$ cat config.mk
export PLATFORM = ihp-sg13g2
export DESIGN_NAME = combo_input_sync
export DESIGN_NICKNAME = d
export VERILOG_FILES = /design/src/rtl/combo_input_sync.sv
export SDC_FILE = /design/constraint.sdc
export NUM_CORES = 1
export LEC_CHECK = 0
export ABC_AREA = 1
export BUFFER_PORTS_ARGS = -buffer_cell sg13g2_buf_2
export CORE_UTILIZATION = 25
export CTS_CLUSTER_SIZE = 6
export DETAILED_ROUTE_END_ITERATION = 8
export MAX_ROUTING_LAYER = Metal4
export PLACE_DENSITY = 0.46
export SYNTH_ARGS = -nofsm -noshare
export SYNTH_HDL_FRONTEND = slang
export SYNTH_SLANG_ARGS = --single-unit
$ cat constraint.sdc
create_clock -name clk -period 1.9 [get_ports clk]
set_input_delay 0.38 -clock clk [delete_from_list [all_inputs] [get_ports clk]]
set_output_delay 0.38 -clock clk [all_outputs]
set_load 0.03 [all_outputs]
$ cat src/rtl/combo_input_sync.sv
`default_nettype none
// ============================================================================
// Module      : combo_input_sync
// Description : Front end for a combination lock. Brings eight raw switch
//               inputs into the clock domain, debounces each one, detects a
//               submit press and hands the captured code attempt to the lock
//               FSM over a valid/ready handshake.
// Revision    : 1.0 - initial release
// ----------------------------------------------------------------------------
// Parameters
//   DEBOUNCE_CYCLES : consecutive stable cycles before a switch change is
//                     accepted (default 50000 = 1 ms at 50 MHz)
// Ports
//   clk        in   1  system clock, rising edge active
//   rst_n      in   1  asynchronous active-low reset
//   sw_code    in   6  raw code switches (asynchronous)
//   sw_submit  in   1  raw submit switch (asynchronous)
//   sw_en      in   1  raw lock-enable switch (asynchronous)
//   code_ready in   1  downstream lock FSM accepts the code
//   code       out  6  captured code attempt
//   code_valid out  1  code holds an unconsumed attempt
//   en_level   out  1  debounced enable level
//   overrun    out  1  sticky: a submit was dropped while an attempt pended
// ============================================================================
module combo_input_sync #(
  parameter int DEBOUNCE_CYCLES = 50000
) (
  input  logic       clk,
  input  logic       rst_n,
  input  logic [5:0] sw_code,
  input  logic       sw_submit,
  input  logic       sw_en,
  input  logic       code_ready,
  output logic [5:0] code,
  output logic       code_valid,
  output logic       en_level,
  output logic       overrun
);

  // --------------------------------------------------------------------------
  // Constants
  // --------------------------------------------------------------------------
  localparam int NUM_IN     = 8;
  localparam int IDX_SUBMIT = 6;
  localparam int IDX_EN     = 7;

  // Counter must be able to hold DEBOUNCE_CYCLES itself.
  localparam int CNT_W = (DEBOUNCE_CYCLES < 1) ? 1 : $clog2(DEBOUNCE_CYCLES + 1);

  // The stable value is updated on the edge where the counter would reach
  // DEBOUNCE_CYCLES, i.e. when it currently holds DEBOUNCE_CYCLES-1. This is
  // what makes a DEBOUNCE_CYCLES-long run of the new level sufficient and a
  // shorter run insufficient.
  localparam logic [CNT_W-1:0] CNT_LAST = CNT_W'(DEBOUNCE_CYCLES - 1);

  // --------------------------------------------------------------------------
  // Input bundle: bits [5:0] code, [6] submit, [7] enable
  // --------------------------------------------------------------------------
  logic [NUM_IN-1:0] raw;
  logic [NUM_IN-1:0] sync_meta;
  logic [NUM_IN-1:0] sync;
  logic [NUM_IN-1:0] stable;

  assign raw = {sw_en, sw_submit, sw_code};

  // --------------------------------------------------------------------------
  // Two-flop synchronizer for every raw input. Nothing downstream ever looks
  // at raw or sync_meta.
  // --------------------------------------------------------------------------
  always_ff @(posedge clk or negedge rst_n) begin
    if (!rst_n) begin
      sync_meta <= '0;
      sync      <= '0;
    end else begin
      sync_meta <= raw;
      sync      <= sync_meta;
    end
  end

  // --------------------------------------------------------------------------
  // Per-input debouncer. The counter measures how long the synchronized
  // value has disagreed with the accepted (stable) value; any cycle of
  // agreement restarts the measurement, so a glitch shorter than
  // DEBOUNCE_CYCLES cycles can never be accepted.
  // --------------------------------------------------------------------------
  generate
    for (genvar i = 0; i < NUM_IN; i++) begin : g_debounce
      logic             stable_q;
      logic [CNT_W-1:0] cnt_q;

      always_ff @(posedge clk or negedge rst_n) begin
        if (!rst_n) begin
          stable_q <= 1'b0;
          cnt_q    <= '0;
        end else if (sync[i] == stable_q) begin
          cnt_q    <= '0;
        end else if (cnt_q == CNT_LAST) begin
          stable_q <= sync[i];
          cnt_q    <= '0;
        end else begin
          cnt_q    <= cnt_q + CNT_W'(1);
        end
      end

      assign stable[i] = stable_q;
    end
  endgenerate

  assign en_level = stable[IDX_EN];

  // --------------------------------------------------------------------------
  // Submit edge detection. Only a rising debounced submit counts, and only
  // while the lock is enabled; releasing the switch is not an event.
  // --------------------------------------------------------------------------
  logic submit_prev;
  logic submit_event;

  always_ff @(posedge clk or negedge rst_n) begin
    if (!rst_n) begin
      submit_prev <= 1'b0;
    end else begin
      submit_prev <= stable[IDX_SUBMIT];
    end
  end

  assign submit_event = stable[IDX_SUBMIT] & ~submit_prev & en_level;

  // --------------------------------------------------------------------------
  // Handshake FSM: IDLE has nothing to offer, HOLD presents code.
  // --------------------------------------------------------------------------
  typedef enum logic [0:0] {
    IDLE = 1'b0,
    HOLD = 1'b1
  } state_t;

  state_t state;
  state_t state_nxt;
  logic   load_code;
  logic   set_overrun;

  always_ff @(posedge clk or negedge rst_n) begin
    if (!rst_n) begin
      state <= IDLE;
    end else begin
      state <= state_nxt;
    end
  end

  always_comb begin
    state_nxt   = state;
    load_code   = 1'b0;
    set_overrun = 1'b0;
    case (state)
      IDLE: begin
        // code_ready is deliberately ignored here: nothing is on offer.
        if (submit_event) begin
          state_nxt = HOLD;
          load_code = 1'b1;
        end
      end
      HOLD: begin
        if (!en_level) begin
          // Lock disabled while an attempt pends: abort and discard it.
          state_nxt = IDLE;
        end else if (code_ready) begin
          // The pending attempt is consumed this edge, so a simultaneous
          // new submit can take its place without loss.
          if (submit_event) begin
            load_code = 1'b1;
          end else begin
            state_nxt = IDLE;
          end
        end else if (submit_event) begin
          // Attempt still pending: keep it and flag the lost press.
          set_overrun = 1'b1;
        end
      end
      default: begin
        state_nxt = IDLE;
      end
    endcase
  end

  // --------------------------------------------------------------------------
  // Code capture and overrun flag
  // --------------------------------------------------------------------------
  always_ff @(posedge clk or negedge rst_n) begin
    if (!rst_n) begin
      code <= '0;
    end else if (load_code) begin
      code <= stable[5:0];
    end
  end

  // Disabling the lock clears the flag; it wins over a same-cycle set
  // (a set cannot actually coincide, as submit_event needs en_level=1).
  always_ff @(posedge clk or negedge rst_n) begin
    if (!rst_n) begin
      overrun <= 1'b0;
    end else if (!en_level) begin
      overrun <= 1'b0;
    end else if (set_overrun) begin
      overrun <= 1'b1;
    end
  end

  assign code_valid = (state == HOLD);

endmodule
`default_nettype wire

# == Word-level counts from Yosys, hierarchy flattened ==
# Index checks and enable logic that the tools add are counted.
# word_totals
in_bits,11
regBits,161
elab_cells,95
output_inout_bits,9
# op_classes
eq_ne,17
reduce_logical,8
addsub,8
n_bitwise,12
n_mux,28
# ops
cell,n
two-way mux 16 bit,16
"adder 16 x 1 -> 16 bit, second input constant",8
"equality test 16 bit, second input constant",8
AND reduction 2 bit,8
two-way mux 1 bit,10
NOT 1 bit,10
equality test 1 bit,8
case mux 1 bit (2 select lines),2
bitwise AND 1 bit,2
"inequality test 2 x 1 -> 1 bit, second input constant",1

# == Longest topological paths before layout ==
# Gate-level depths: netlist of run 1.
# depth
depth_word,9
ltp_mapped,13
ltp_nobuf,13

# == Worst setup path after synthesis of run 1 ==
# Ideal clock, no wire load.
# synth_path
path_type,register to register
start,register g_debounce[1].cnt_q[0]
end,register g_debounce[1].cnt_q[15]
stages_incl_launch_ff,10
period_less_slack_ns,1.302
required_ns,1.781
arrival_ns,1.184
path_slack_ns,0.598
cell_sequence,dfrbpq_1 > nand2_2 > nor3_2 > nand4_1 > nor3_2 > nand4_1 > nor3_2 > nand2_2 > nand2b_2 > nor2b_2
# synth_via
elab_chain_len,3
word_cells_on_any_way,4
classes_between,add/sub: 1; eq/ne: 1; mux: 2
# synth_lines
item,line,source
"start, declared",89,logic [CNT_W-1:0] cnt_q;
"start signal, assigned",101,cnt_q <= cnt_q + CNT_W'(1);
adder 16 x 1 -> 16 bit or equality test 16 bit (tied branches),"101, 97",
two-way mux 16 bit *,97,end else if (cnt_q == CNT_LAST) begin
two-way mux 16 bit *,95,end else if (sync[i] == stable_q) begin
# Mark *: on every way between the ends. The rest lies on a longest branch, timed or not.
# A chain may end at the register's enable or synchronous reset.

# == Final worst setup path of run 1 ==
# layout_path
start,register g_debounce[2].cnt_q[0]
end,register g_debounce[2].cnt_q[15]
# layout_via
elab_chain_len,3
word_cells_on_any_way,4
classes_between,add/sub: 1; eq/ne: 1; mux: 2
# layout_lines
item,line
"start, declared",89
"start signal, assigned",101
adder 16 x 1 -> 16 bit or equality test 16 bit (tied branches),"101, 97"
two-way mux 16 bit *,97
two-way mux 16 bit *,95
# Marked as above.

==> results of run 1 <==
-- cell type report --
cell class	count	area (sq um)
fillers	3320	35500
flip-flops and latches	161	7890
multi-input cells	467	4250
clock buffers	49	1500
inverters	99	539
repair buffers	54	430
clock inverters	1	5.44
-- Yosys cell counts, drive strengths merged (2+ instances only) --
library cell  count
a21oi             3
o21ai             2
mux2             14
nor2b            26
inv              99
nand2            81
dfrbpq          161
nand2b            2
nand4             5
nor2            156
nor4              8
nor3            134
and2              4
xor2              8
nand3            24
-- cells by family (layout without fill, tap and decap cells) --
group	after synthesis	count (layout)
flops	161	161
xor+xnor	8	8
compound gates	5	5
buf+inv	100	203
mux	14	14
simple gates	440	440
-- per-layer routing --
layer | vias to the layer above | part of all wire
Metal1 | 2682 | -
Metal2 | 2063 | 0.54
Metal3 | 28 | 0.45
Metal4 | 0 | 0.0070
Metal5 | - | 0
-- worst max-delay path, cell delays in order (launching register included) --
cell and delay (ns):
dfrbpq_1 0.20, nand3_1 0.13, nor2b_2 0.12, nand2_1 0.10, nor2b_2 0.08, nand2_1 0.11, nor3_2 0.14, nand2_2 0.10
nor3_2 0.11, nand2_1 0.10, nor2b_2 0.08, nand2_1 0.06, nand2_1 0.04, nor2_1 0.03
-- through the flow --
| stage | power [mW] | hold WS, ns | instance area, sq um | utilization | setup WS (ns) |
|---|---|---|---|---|---|
| after global placement | 4.82 | 0.184 | 13100 | 0.262 | 0.398 |
| after floorplan | 4.73 | 0.184 | 12700 | - | 0.598 |
| final | 8.37 | 0.0846 | 14600 | 0.292 | 0.384 |
| after global routing | 8.64 | 0.00680 | 14600 | 0.292 | 0.187 |
| after CTS | 8.46 | 0.0666 | 14600 | 0.292 | 0.370 |
| after detailed placement | 4.82 | 0.184 | 13100 | 0.262 | 0.341 |
-- worst max path at each step --
| stage | from | end | slack (ns) | depth (start not counted) |
|---|---|---|---|---|
| final | g_debounce[2].cnt_q[0] | g_debounce[2].cnt_q[15] | 0.38 | 13 |
| after global routing | g_debounce[5].cnt_q[0] | g_debounce[5].cnt_q[15] | 0.19 | 13 |
| after CTS | g_debounce[1].cnt_q[0] | g_debounce[1].cnt_q[15] | 0.37 | 9 |
| after detailed placement | code_ready | code[5] | 0.34 | 5 |
| after global placement | g_debounce[1].cnt_q[0] | g_debounce[1].cnt_q[15] | 0.40 | 9 |
| after floorplan | g_debounce[1].cnt_q[0] | g_debounce[1].cnt_q[15] | 0.60 | 9 |
-- state kept, by name (all words and copies together) (netlist names), 6 cells and up --
| register | cells |
|---|---|
| sync | 8 |
| code | 6 |
| g_debounce.stable_q | 7 |
| g_debounce.cnt_q | 128 |
| sync_meta | 8 |
-- power groups by stage --
| stage | clock [mW] | sequential, mW | combinational (mW) |
|---|---|---|---|
| 2_1_floorplan | 0 | 4.69 | 0.0465 |
| 3_3_place_gp | 0 | 4.69 | 0.131 |
| 3_5_place_dp | 0 | 4.69 | 0.130 |
| 4_1_cts | 3.67 | 4.65 | 0.131 |
| 5_1_grt | 3.84 | 4.65 | 0.145 |
| 6_report | 3.60 | 4.65 | 0.125 |
==> out/summary.txt, run 1 <==
Worst R2R End = g_debounce[2].cnt_q[15]
initial core utilization = 0.253
failing checks = fanout limit
Final Max Tran Viols = 0
CTS tree = built
Avg WL per Cell = 21.1 um
core area = 50,100 sq um
Max Freq = 660 MHz
I/O pin cnt = 20
Max-cap violations = 0
Detail Placement HPWL = 12,600 um
WHS Path Cells = 1
Total GRT Usage = 0.0505
Post-Synthesis Cells = 728
Hold Startpoint = sw_code[1]
Final #Nets = 843
Mean Syn Cell Area = 17.4 sq um
#FFs+latches synth = 161
Antenna Nets Post-Route = 0
Synthesized Nets = 739
post-synthesis compound-gate area fraction = 0.00358
final WL = 17,500 um
Switching Power = 1.21 mW
register area share after synthesis = 0.622
initial antenna violation count = 0
unrepaired setup endpoints after global routing = no
cells on worst reg2reg path = 13
commonest non-fill, non-tap cell in the layout = dfrbpq_1
via-per-instance ratio = 5.74
clock power share = 0.429
Comb pwr share = 0.015
setup_tns = 0 ns
P_int = 7.16 mW
Tapcell Cnt = 0
critical path arrival = 1.77 ns
simple-gate share of the synthesized area = 0.302
Detailed Route Iter0 Violations = 151
GRT overflow = 0
Area growth syn-to-layout = 15.2%
hold endpoint = sync_meta[1]
DR DRC count = 0
GR Layer Usage Metal2 = 0.0877
share of the synthesized area in the top cell type = 0.622
Req. time, crit path = 2.15 ns
worst skew pair latency = 0.38 ns
crit-path max FO = 4
post-CTS setup buffer count = 0
Placer Congestion = 0.552
overall die width = 260 um
multiplexer area fraction after synthesis = 0.0200
CTS sink count = 161
status = complete, but fails checks
Synth warnings = 1
sequential share of power = 0.556
first-pass GRT wire length = 29,700 um
vias in the first global route = 5,152
Clock transition at path regs = 0.03 ns
routed wl Metal3 = 7870 um
commonest non-fill, non-tap cells in the layout = dfrbpq_1 (161), nor2_1 (156), nor3_1 (118)
pwr dens = 573 nW/um^2
final hold vios = 0
gr busiest metal = Metal2
CP Class = reg -> reg
Ant. Diodes = 0
worst hold path class = in -> reg
R2R Path Start = g_debounce[2].cnt_q[0]
root buffer cell = buf_8
routed wl Metal4 = 123 um
post_cts resized = 0
area of the die = 67,700 sq um
ys flop type = dfrbpq_1
Metal4 usage = 0
Cell Rows = 59
pins over their fanout limit = 1
GR Util Metal3 = 0.0609
Metal2 WL = 9550 um
Worst Clk Skew = 0.0162 ns
Sw Ratio = 0.144
XOR/XNOR share of the synthesized area = 0.00916
largest family of logic cells by synthesized area = simple AND/OR/NAND/NOR gates
Worst-Margin Slew = 0.714 ns
share of cells above drive strength 1 = 0.146
number of port buffers = 19
largest cells by area after synthesis = dfrbpq_1 (62%), nor2_1 (8.9%), nor3_1 (8.4%)
Worst R2R Setup Slack = 0.38 ns
Netlist cell types = 20
CTS buffer count = 49
hold_buf cts = 0
cell taking the most area after synthesis = dfrbpq_1
H-Tree Depth = 5
Max Buffers Root-to-Sink = 3
leakage = 2290 nW
Worst Setup End Kind = flip-flop
largest net degree at the start of global routing = 17
Tmin final = 1.52 ns
Inst Count DP = 781
CP Launch Type = flip-flop
final cycle utilization of the critical path = 0.798
die extent in y = 260 um
Setup-failing EPs final = 0
post-synthesis cell area = 12,700 sq um
drt first pass iters = 4
non-filler cells, final = 831
peak supply drop = 0.00606 V
DR vias = 4,773
Slew HR = 0.715
No activity file was read; power rests on OpenSTA's default activity.
==> run 2, diff against run 1 <==
PLACE_DENSITY = 0.47   (was 0.46)
clock period = 1.3 ns   (was 1.9 ns; I/O delays follow)
==> run 2 against run 1 <==
Against the previous run: the flow finishes with violations (fanout limit, setup timing); non-clock buffer count grew 113; total power grew 47%; largest power group unchanged; largest cell class unchanged; sequential power grew 46%; clock-buffer cell count is the same; routed wire length grew 6.6%.
==> out/summary.txt, run 2 (synthesis gave the netlist of run 1 again) <==
status = complete, but fails checks
failing checks = fanout limit, setup timing
die extent in y = 260 um
Final Max Tran Viols = 0
commonest non-fill, non-tap cells in the layout = dfrbpq_1 (155), nor2_1 (137), buf_1 (116)
Worst-Margin Slew = 0.231 ns
register area = 7900 sq um
Req. time, crit path = 1.55 ns
Area growth syn-to-layout = 25.2%
Final #Nets = 956
share of cells above drive strength 1 = 0.228
peak supply drop = 0.00690 V
Worst Clk Skew = 0.00489 ns
Cell Rows = 59
Tapcell Cnt = 0
max FFs per register = 128
Total GRT Usage = 0.0505
Hold Startpoint = code_ready
Worst path max stage delay = 0.18 ns
final cycle utilization of the critical path = 1.02
min setup slack post-route = -0.0288 ns
final WL = 18,700 um
Tmin final = 1.33 ns
Comb pwr share = 0.019
Max Buffers Root-to-Sink = 3
number of fillers in the final layout = 3,250
worst skew pair latency = 0.36 ns
root buffer cell = buf_8
crit-path max FO = 3
sequential share of power = 0.554
commonest non-fill, non-tap cell in the layout = dfrbpq_1
drt first pass iters = 5
CP startpoint = g_debounce[2].cnt_q[2]
clock power share = 0.427
most used cell, CP = nand2_2
GRT overflow = 0
Ant. Diodes = 0
Slew HR = 0.908
H-Tree Depth = 5
pins over their fanout limit = 1
worst hold path class = in -> reg
number of port buffers = 19
Worst R2R Setup Slack = -0.03 ns
kind of cell adding the most delay to the critical path = simple AND/OR/NAND/NOR gates
CP cell instances = nand3_1 -> nor2b_2 -> nand2_2 -> nor2b_2 -> nand2_2 -> nor3_2 -> nand2_2 -> nor3_2 -> nand2_2 -> nor2b_2 -> nand2_1 -> nand2_1 -> nor2_1
DR DRC count = 0
routed wl Metal3 = 8570 um
critical path arrival = 1.58 ns
P_int = 10.5 mW
vias in the first global route = 5,356
Detailed Route Iter0 Violations = 139
unrepaired setup endpoints after global routing = yes
largest net degree at the start of global routing = 17
Slowest-stage cell, CP = dfrbpq_1
Antenna Nets Post-Route = 0
Setup WS pre-CTS = -0.0162 ns
DR vias = 5,136
Max-cap violations = 0
Worst Setup End Kind = flip-flop
routed wl Metal4 = 110 um
biggest regs = g_debounce.cnt_q (128), sync (8), sync_meta (8)
CTS sink count = 161
leakage = 2230 nW
Top reg by flops = g_debounce.cnt_q
Max Freq = 753 MHz
Switching Power = 1.76 mW
core area = 50,100 sq um
pwr dens = 772 nW/um^2
CP Launch Type = flip-flop
Clock transition at path regs = 0.03 ns
area of the die = 67,700 sq um
CTS buffer count = 49
via-per-instance ratio = 5.44
initial core utilization = 0.253
Metal2 WL = 10,000 um
area of the multi-input gates = 4520 sq um
overall die width = 260 um
Sw Ratio = 0.143
Setup-failing EPs final = 2
R2R Path Start = g_debounce[2].cnt_q[2]
WP buf/inv = 0
Hold WS = 0.0979 ns
final hold vios = 0
Placer Congestion = 0.580
Detail Placement HPWL = 13,100 um
initial antenna violation count = 0
CTS tree = built
I/O pin cnt = 20
Avg WL per Cell = 19.8 um
CP Class = reg -> reg
first-pass GRT wire length = 30,100 um
==> run 2: area by class of cell <==
type,count,area share
clock inverter,1,0.000343
inverter,99,0.0348
clock buffer,49,0.0947
timing repair buffer,167,0.0880
sequential,161,0.497
multi-input combinational,467,0.285
==> run 2: repair_timing <==
action	CTS	global route
setup buffers	4	44
endpoints found under the setup margin	6	35
resized for setup	1	78
pin swaps	5	28
hold endpoints to repair	8	0
hold buffers	8	0
==> run 2: worst min-delay path, delay by kind of cell <==
family,cells,cell delay [ns]
AOI/OAI and AO/OA,1,0.05
and+or+nand+nor,2,0.06
buffers and inverters,1,0.05
==> run 2: per-layer routing <==
metal,part of all wire,global-route usage
Metal5,0,-
Metal3,0.46,0.0656
Metal4,0.0059,0
Metal2,0.54,0.0816
==> run 2: stage by stage <==
| stage | setup TNS [ns] | total power [mW] | cells | utilization | area, sq um |
|---|---|---|---|---|---|
| 2_1_floorplan | -0.00236 | 6.92 | 728 | - | 12700 |
| 3_3_place_gp | 0 | 7.06 | 841 | 0.272 | 13600 |
| 3_5_place_dp | -0.0235 | 7.06 | 841 | 0.272 | 13600 |
| 4_1_cts | 0 | 12.4 | 903 | 0.305 | 15300 |
| 5_1_grt | -2.05 | 12.6 | 944 | 0.317 | 15900 |
| 6_report | -0.0418 | 12.3 | 944 | 0.317 | 15900 |
==> run 2: final timing paths <==
| kind | end | cells after the start |
|---|---|---|
| max in group asynchronous | code[2] | 3 |
| hold / removal | overrun | 4 |
| hold reg to reg | sync[3] | 0 |
| min in group asynchronous | g_debounce[6].cnt_q[7] | 2 |
| setup / recovery | g_debounce[2].cnt_q[15] | 13 |
| setup reg to reg | g_debounce[2].cnt_q[15] | 13 |
==> run 2: power groups by stage <==
| stage | registers, mW | logic (mW) | clock network [mW] |
|---|---|---|---|
| 2_1_floorplan | 6.85 | 0.0680 | 0 |
| 3_3_place_gp | 6.85 | 0.215 | 0 |
| 3_5_place_dp | 6.85 | 0.215 | 0 |
| 4_1_cts | 6.79 | 0.231 | 5.35 |
| 5_1_grt | 6.80 | 0.265 | 5.58 |
| 6_report | 6.80 | 0.232 | 5.24 |
==> run 3, diff against run 2 <==
CTS_CLUSTER_SIZE = unset   (was 6)
PLACE_DENSITY = 0.46   (was 0.47)
clock period = 1.7 ns   (was 1.3 ns; I/O delays follow)
==> run 3 against run 2 <==
Against the previous run: the run ends with fanout limit unresolved; sequential power down 24%; hold slack got worse by 0.042 ns; utilization is 2.5 points lower; clock-buffer cell count did not move; clock skew about the same; register-to-register slack better by 0.22 ns; global-route usage rose by 0.054 points; sequential share of layout area rose by 4.1 points; die area is the same; largest power group unchanged.
==> out/summary.txt, run 3 (synthesis gave the netlist of run 1 again) <==
Slew HR = 0.904
overall die width = 260 um
P_int = 8.01 mW
Top reg by flops = g_debounce.cnt_q
sequential share of power = 0.555
CTS sink count = 161
Avg WL per Cell = 21.0 um
post-CTS setup buffer count = 0
Worst-Margin Slew = 0.240 ns
setup_tns = 0 ns
Placer Congestion = 0.551
die extent in y = 260 um
Setup-failing EPs final = 0
vias in the first global route = 5,170
Area growth syn-to-layout = 15.5%
Antenna Nets Post-Route = 0
most used cell, CP = nor2b_2
post_cts resized = 0
Cell Rows = 59
commonest non-fill, non-tap cells in the layout = dfrbpq_1 (161), nor2_1 (156), nor3_1 (118)
CP Class = reg -> reg
WHS Path Cells = 1
biggest regs = g_debounce.cnt_q (128), sync (8), sync_meta (8)
Worst Setup End Kind = flip-flop
number of fillers in the final layout = 3,296
critical path arrival = 1.76 ns
non-filler cells, final = 835
DR DRC count = 0
Hold Startpoint = sw_code[1]
Comb pwr share = 0.015
via-per-instance ratio = 5.72
CTS buffer count = 49
hold_buf cts = 0
drt first pass iters = 4
routed wl Metal3 = 7990 um
pins over their fanout limit = 1
root buffer cell = buf_8
Final Max Tran Viols = 0
area of the multi-input gates = 4250 sq um
largest net degree at the start of global routing = 17
Switching Power = 1.35 mW
routed wl Metal4 = 30 um
Ant. Diodes = 0
Req. time, crit path = 1.95 ns
R2R Path Start = g_debounce[5].cnt_q[0]
Detailed Route Iter0 Violations = 204
Sw Ratio = 0.144
peak supply drop = 0.00994 V
Metal2 WL = 9550 um
crit-path max FO = 4
Slowest-stage cell, CP = dfrbpq_1
CTS tree = built
share of cells above drive strength 1 = 0.150
I/O pin cnt = 20
Detail Placement HPWL = 12,600 um
Worst path max stage delay = 0.21 ns
Final Util = 0.292
DR vias = 4,773
Max Freq = 665 MHz
H-Tree Depth = 5
area of the die = 67,700 sq um
Inst Count DP = 785
Worst Clk Skew = 0.00511 ns
initial core utilization = 0.253
GRT overflow = 0
Total GRT Usage = 0.0510
CP cell instances = nand3_1 -> nor2b_2 -> nand2_1 -> nor2b_2 -> nand2_2 -> nor3_2 -> nand3_1 -> nor2b_2 -> nand2_1 -> nor2b_2 -> nand2_1 -> nand2b_1 -> nor2_1
leakage = 2290 nW
final hold vios = 0
max FFs per register = 128
commonest non-fill, non-tap cell in the layout = dfrbpq_1
initial antenna violation count = 0
Final #Nets = 847
status = complete, but fails checks
hold endpoint = sync_meta[1]
clock power share = 0.430
Tmin final = 1.50 ns
Worst R2R End = g_debounce[5].cnt_q[15]
register area = 7890 sq um
first-pass GRT wire length = 30,000 um
Worst R2R Setup Slack = 0.20 ns
worst hold path class = in -> reg
CP Launch Type = flip-flop
cells on worst reg2reg path = 13
Tapcell Cnt = 0
final cycle utilization of the critical path = 0.885
core area = 50,100 sq um
failing checks = fanout limit
unrepaired setup endpoints after global routing = no
Clock transition at path regs = 0.03 ns
final WL = 17,600 um
worst skew pair latency = 0.37 ns
Max Buffers Root-to-Sink = 3
Max-cap violations = 0
number of port buffers = 19
pwr dens = 639 nW/um^2
-- run 3: power groups by stage --
stage / registers (mW) / clock network (mW) / logic (mW)
floorplan: 5.24 / 0 / 0.0520
global placement: 5.24 / 0 / 0.148
detailed placement: 5.24 / 0 / 0.147
CTS: 5.20 / 4.12 / 0.148
global route: 5.20 / 4.29 / 0.165
finish: 5.20 / 4.02 / 0.142
-- run 3: cell type report --
| type | count | area share |
|---|---|---|
| clock buffer | 49 | 0.103 |
| clock inverter | 1 | 0.000372 |
| inverter | 99 | 0.0368 |
| multi-input combinational | 467 | 0.290 |
| sequential | 161 | 0.538 |
| timing repair buffer | 58 | 0.0318 |
-- run 3: metal layers --
layer / part of all wire / up-vias / GRT usage
Metal5: 0 / - / -
Metal4: 0.0017 / 0 / 0
Metal3: 0.45 / 6 / 0.0616
Metal2: 0.54 / 2072 / 0.0885
Metal1: - / 2695 / -
-- run 3: worst max-delay path by stage --
stage,cells past startpoint,slack (ns),end,from
after floorplan,9,0.40,g_debounce[1].cnt_q[15],g_debounce[1].cnt_q[0]
after global placement,12,0.20,g_debounce[2].cnt_q[14],g_debounce[2].cnt_q[0]
after detailed placement,13,0.20,g_debounce[5].cnt_q[15],g_debounce[5].cnt_q[0]
after CTS,13,0.18,g_debounce[5].cnt_q[15],g_debounce[5].cnt_q[0]
after global routing,12,0.005,g_debounce[5].cnt_q[14],g_debounce[5].cnt_q[0]
final,13,0.20,g_debounce[5].cnt_q[15],g_debounce[5].cnt_q[0]
-- run 3: critical path, delay by kind of cell (launching register included) --
kind	cells	cell delay (ns)
simple gates	13	1.18
flops	1	0.21
-- run 3: per-stage QoR --
step | total power [mW] | setup WS (ns) | hold slack [ns] | cell area [sq um]
3_5_place_dp | 5.39 | 0.201 | 0.186 | 13100
3_3_place_gp | 5.39 | 0.203 | 0.186 | 13100
6_report | 9.36 | 0.196 | 0.0554 | 14600
2_1_floorplan | 5.29 | 0.398 | 0.184 | 12700
5_1_grt | 9.65 | 0.00529 | 0.0126 | 14600
4_1_cts | 9.46 | 0.177 | 0.0297 | 14600
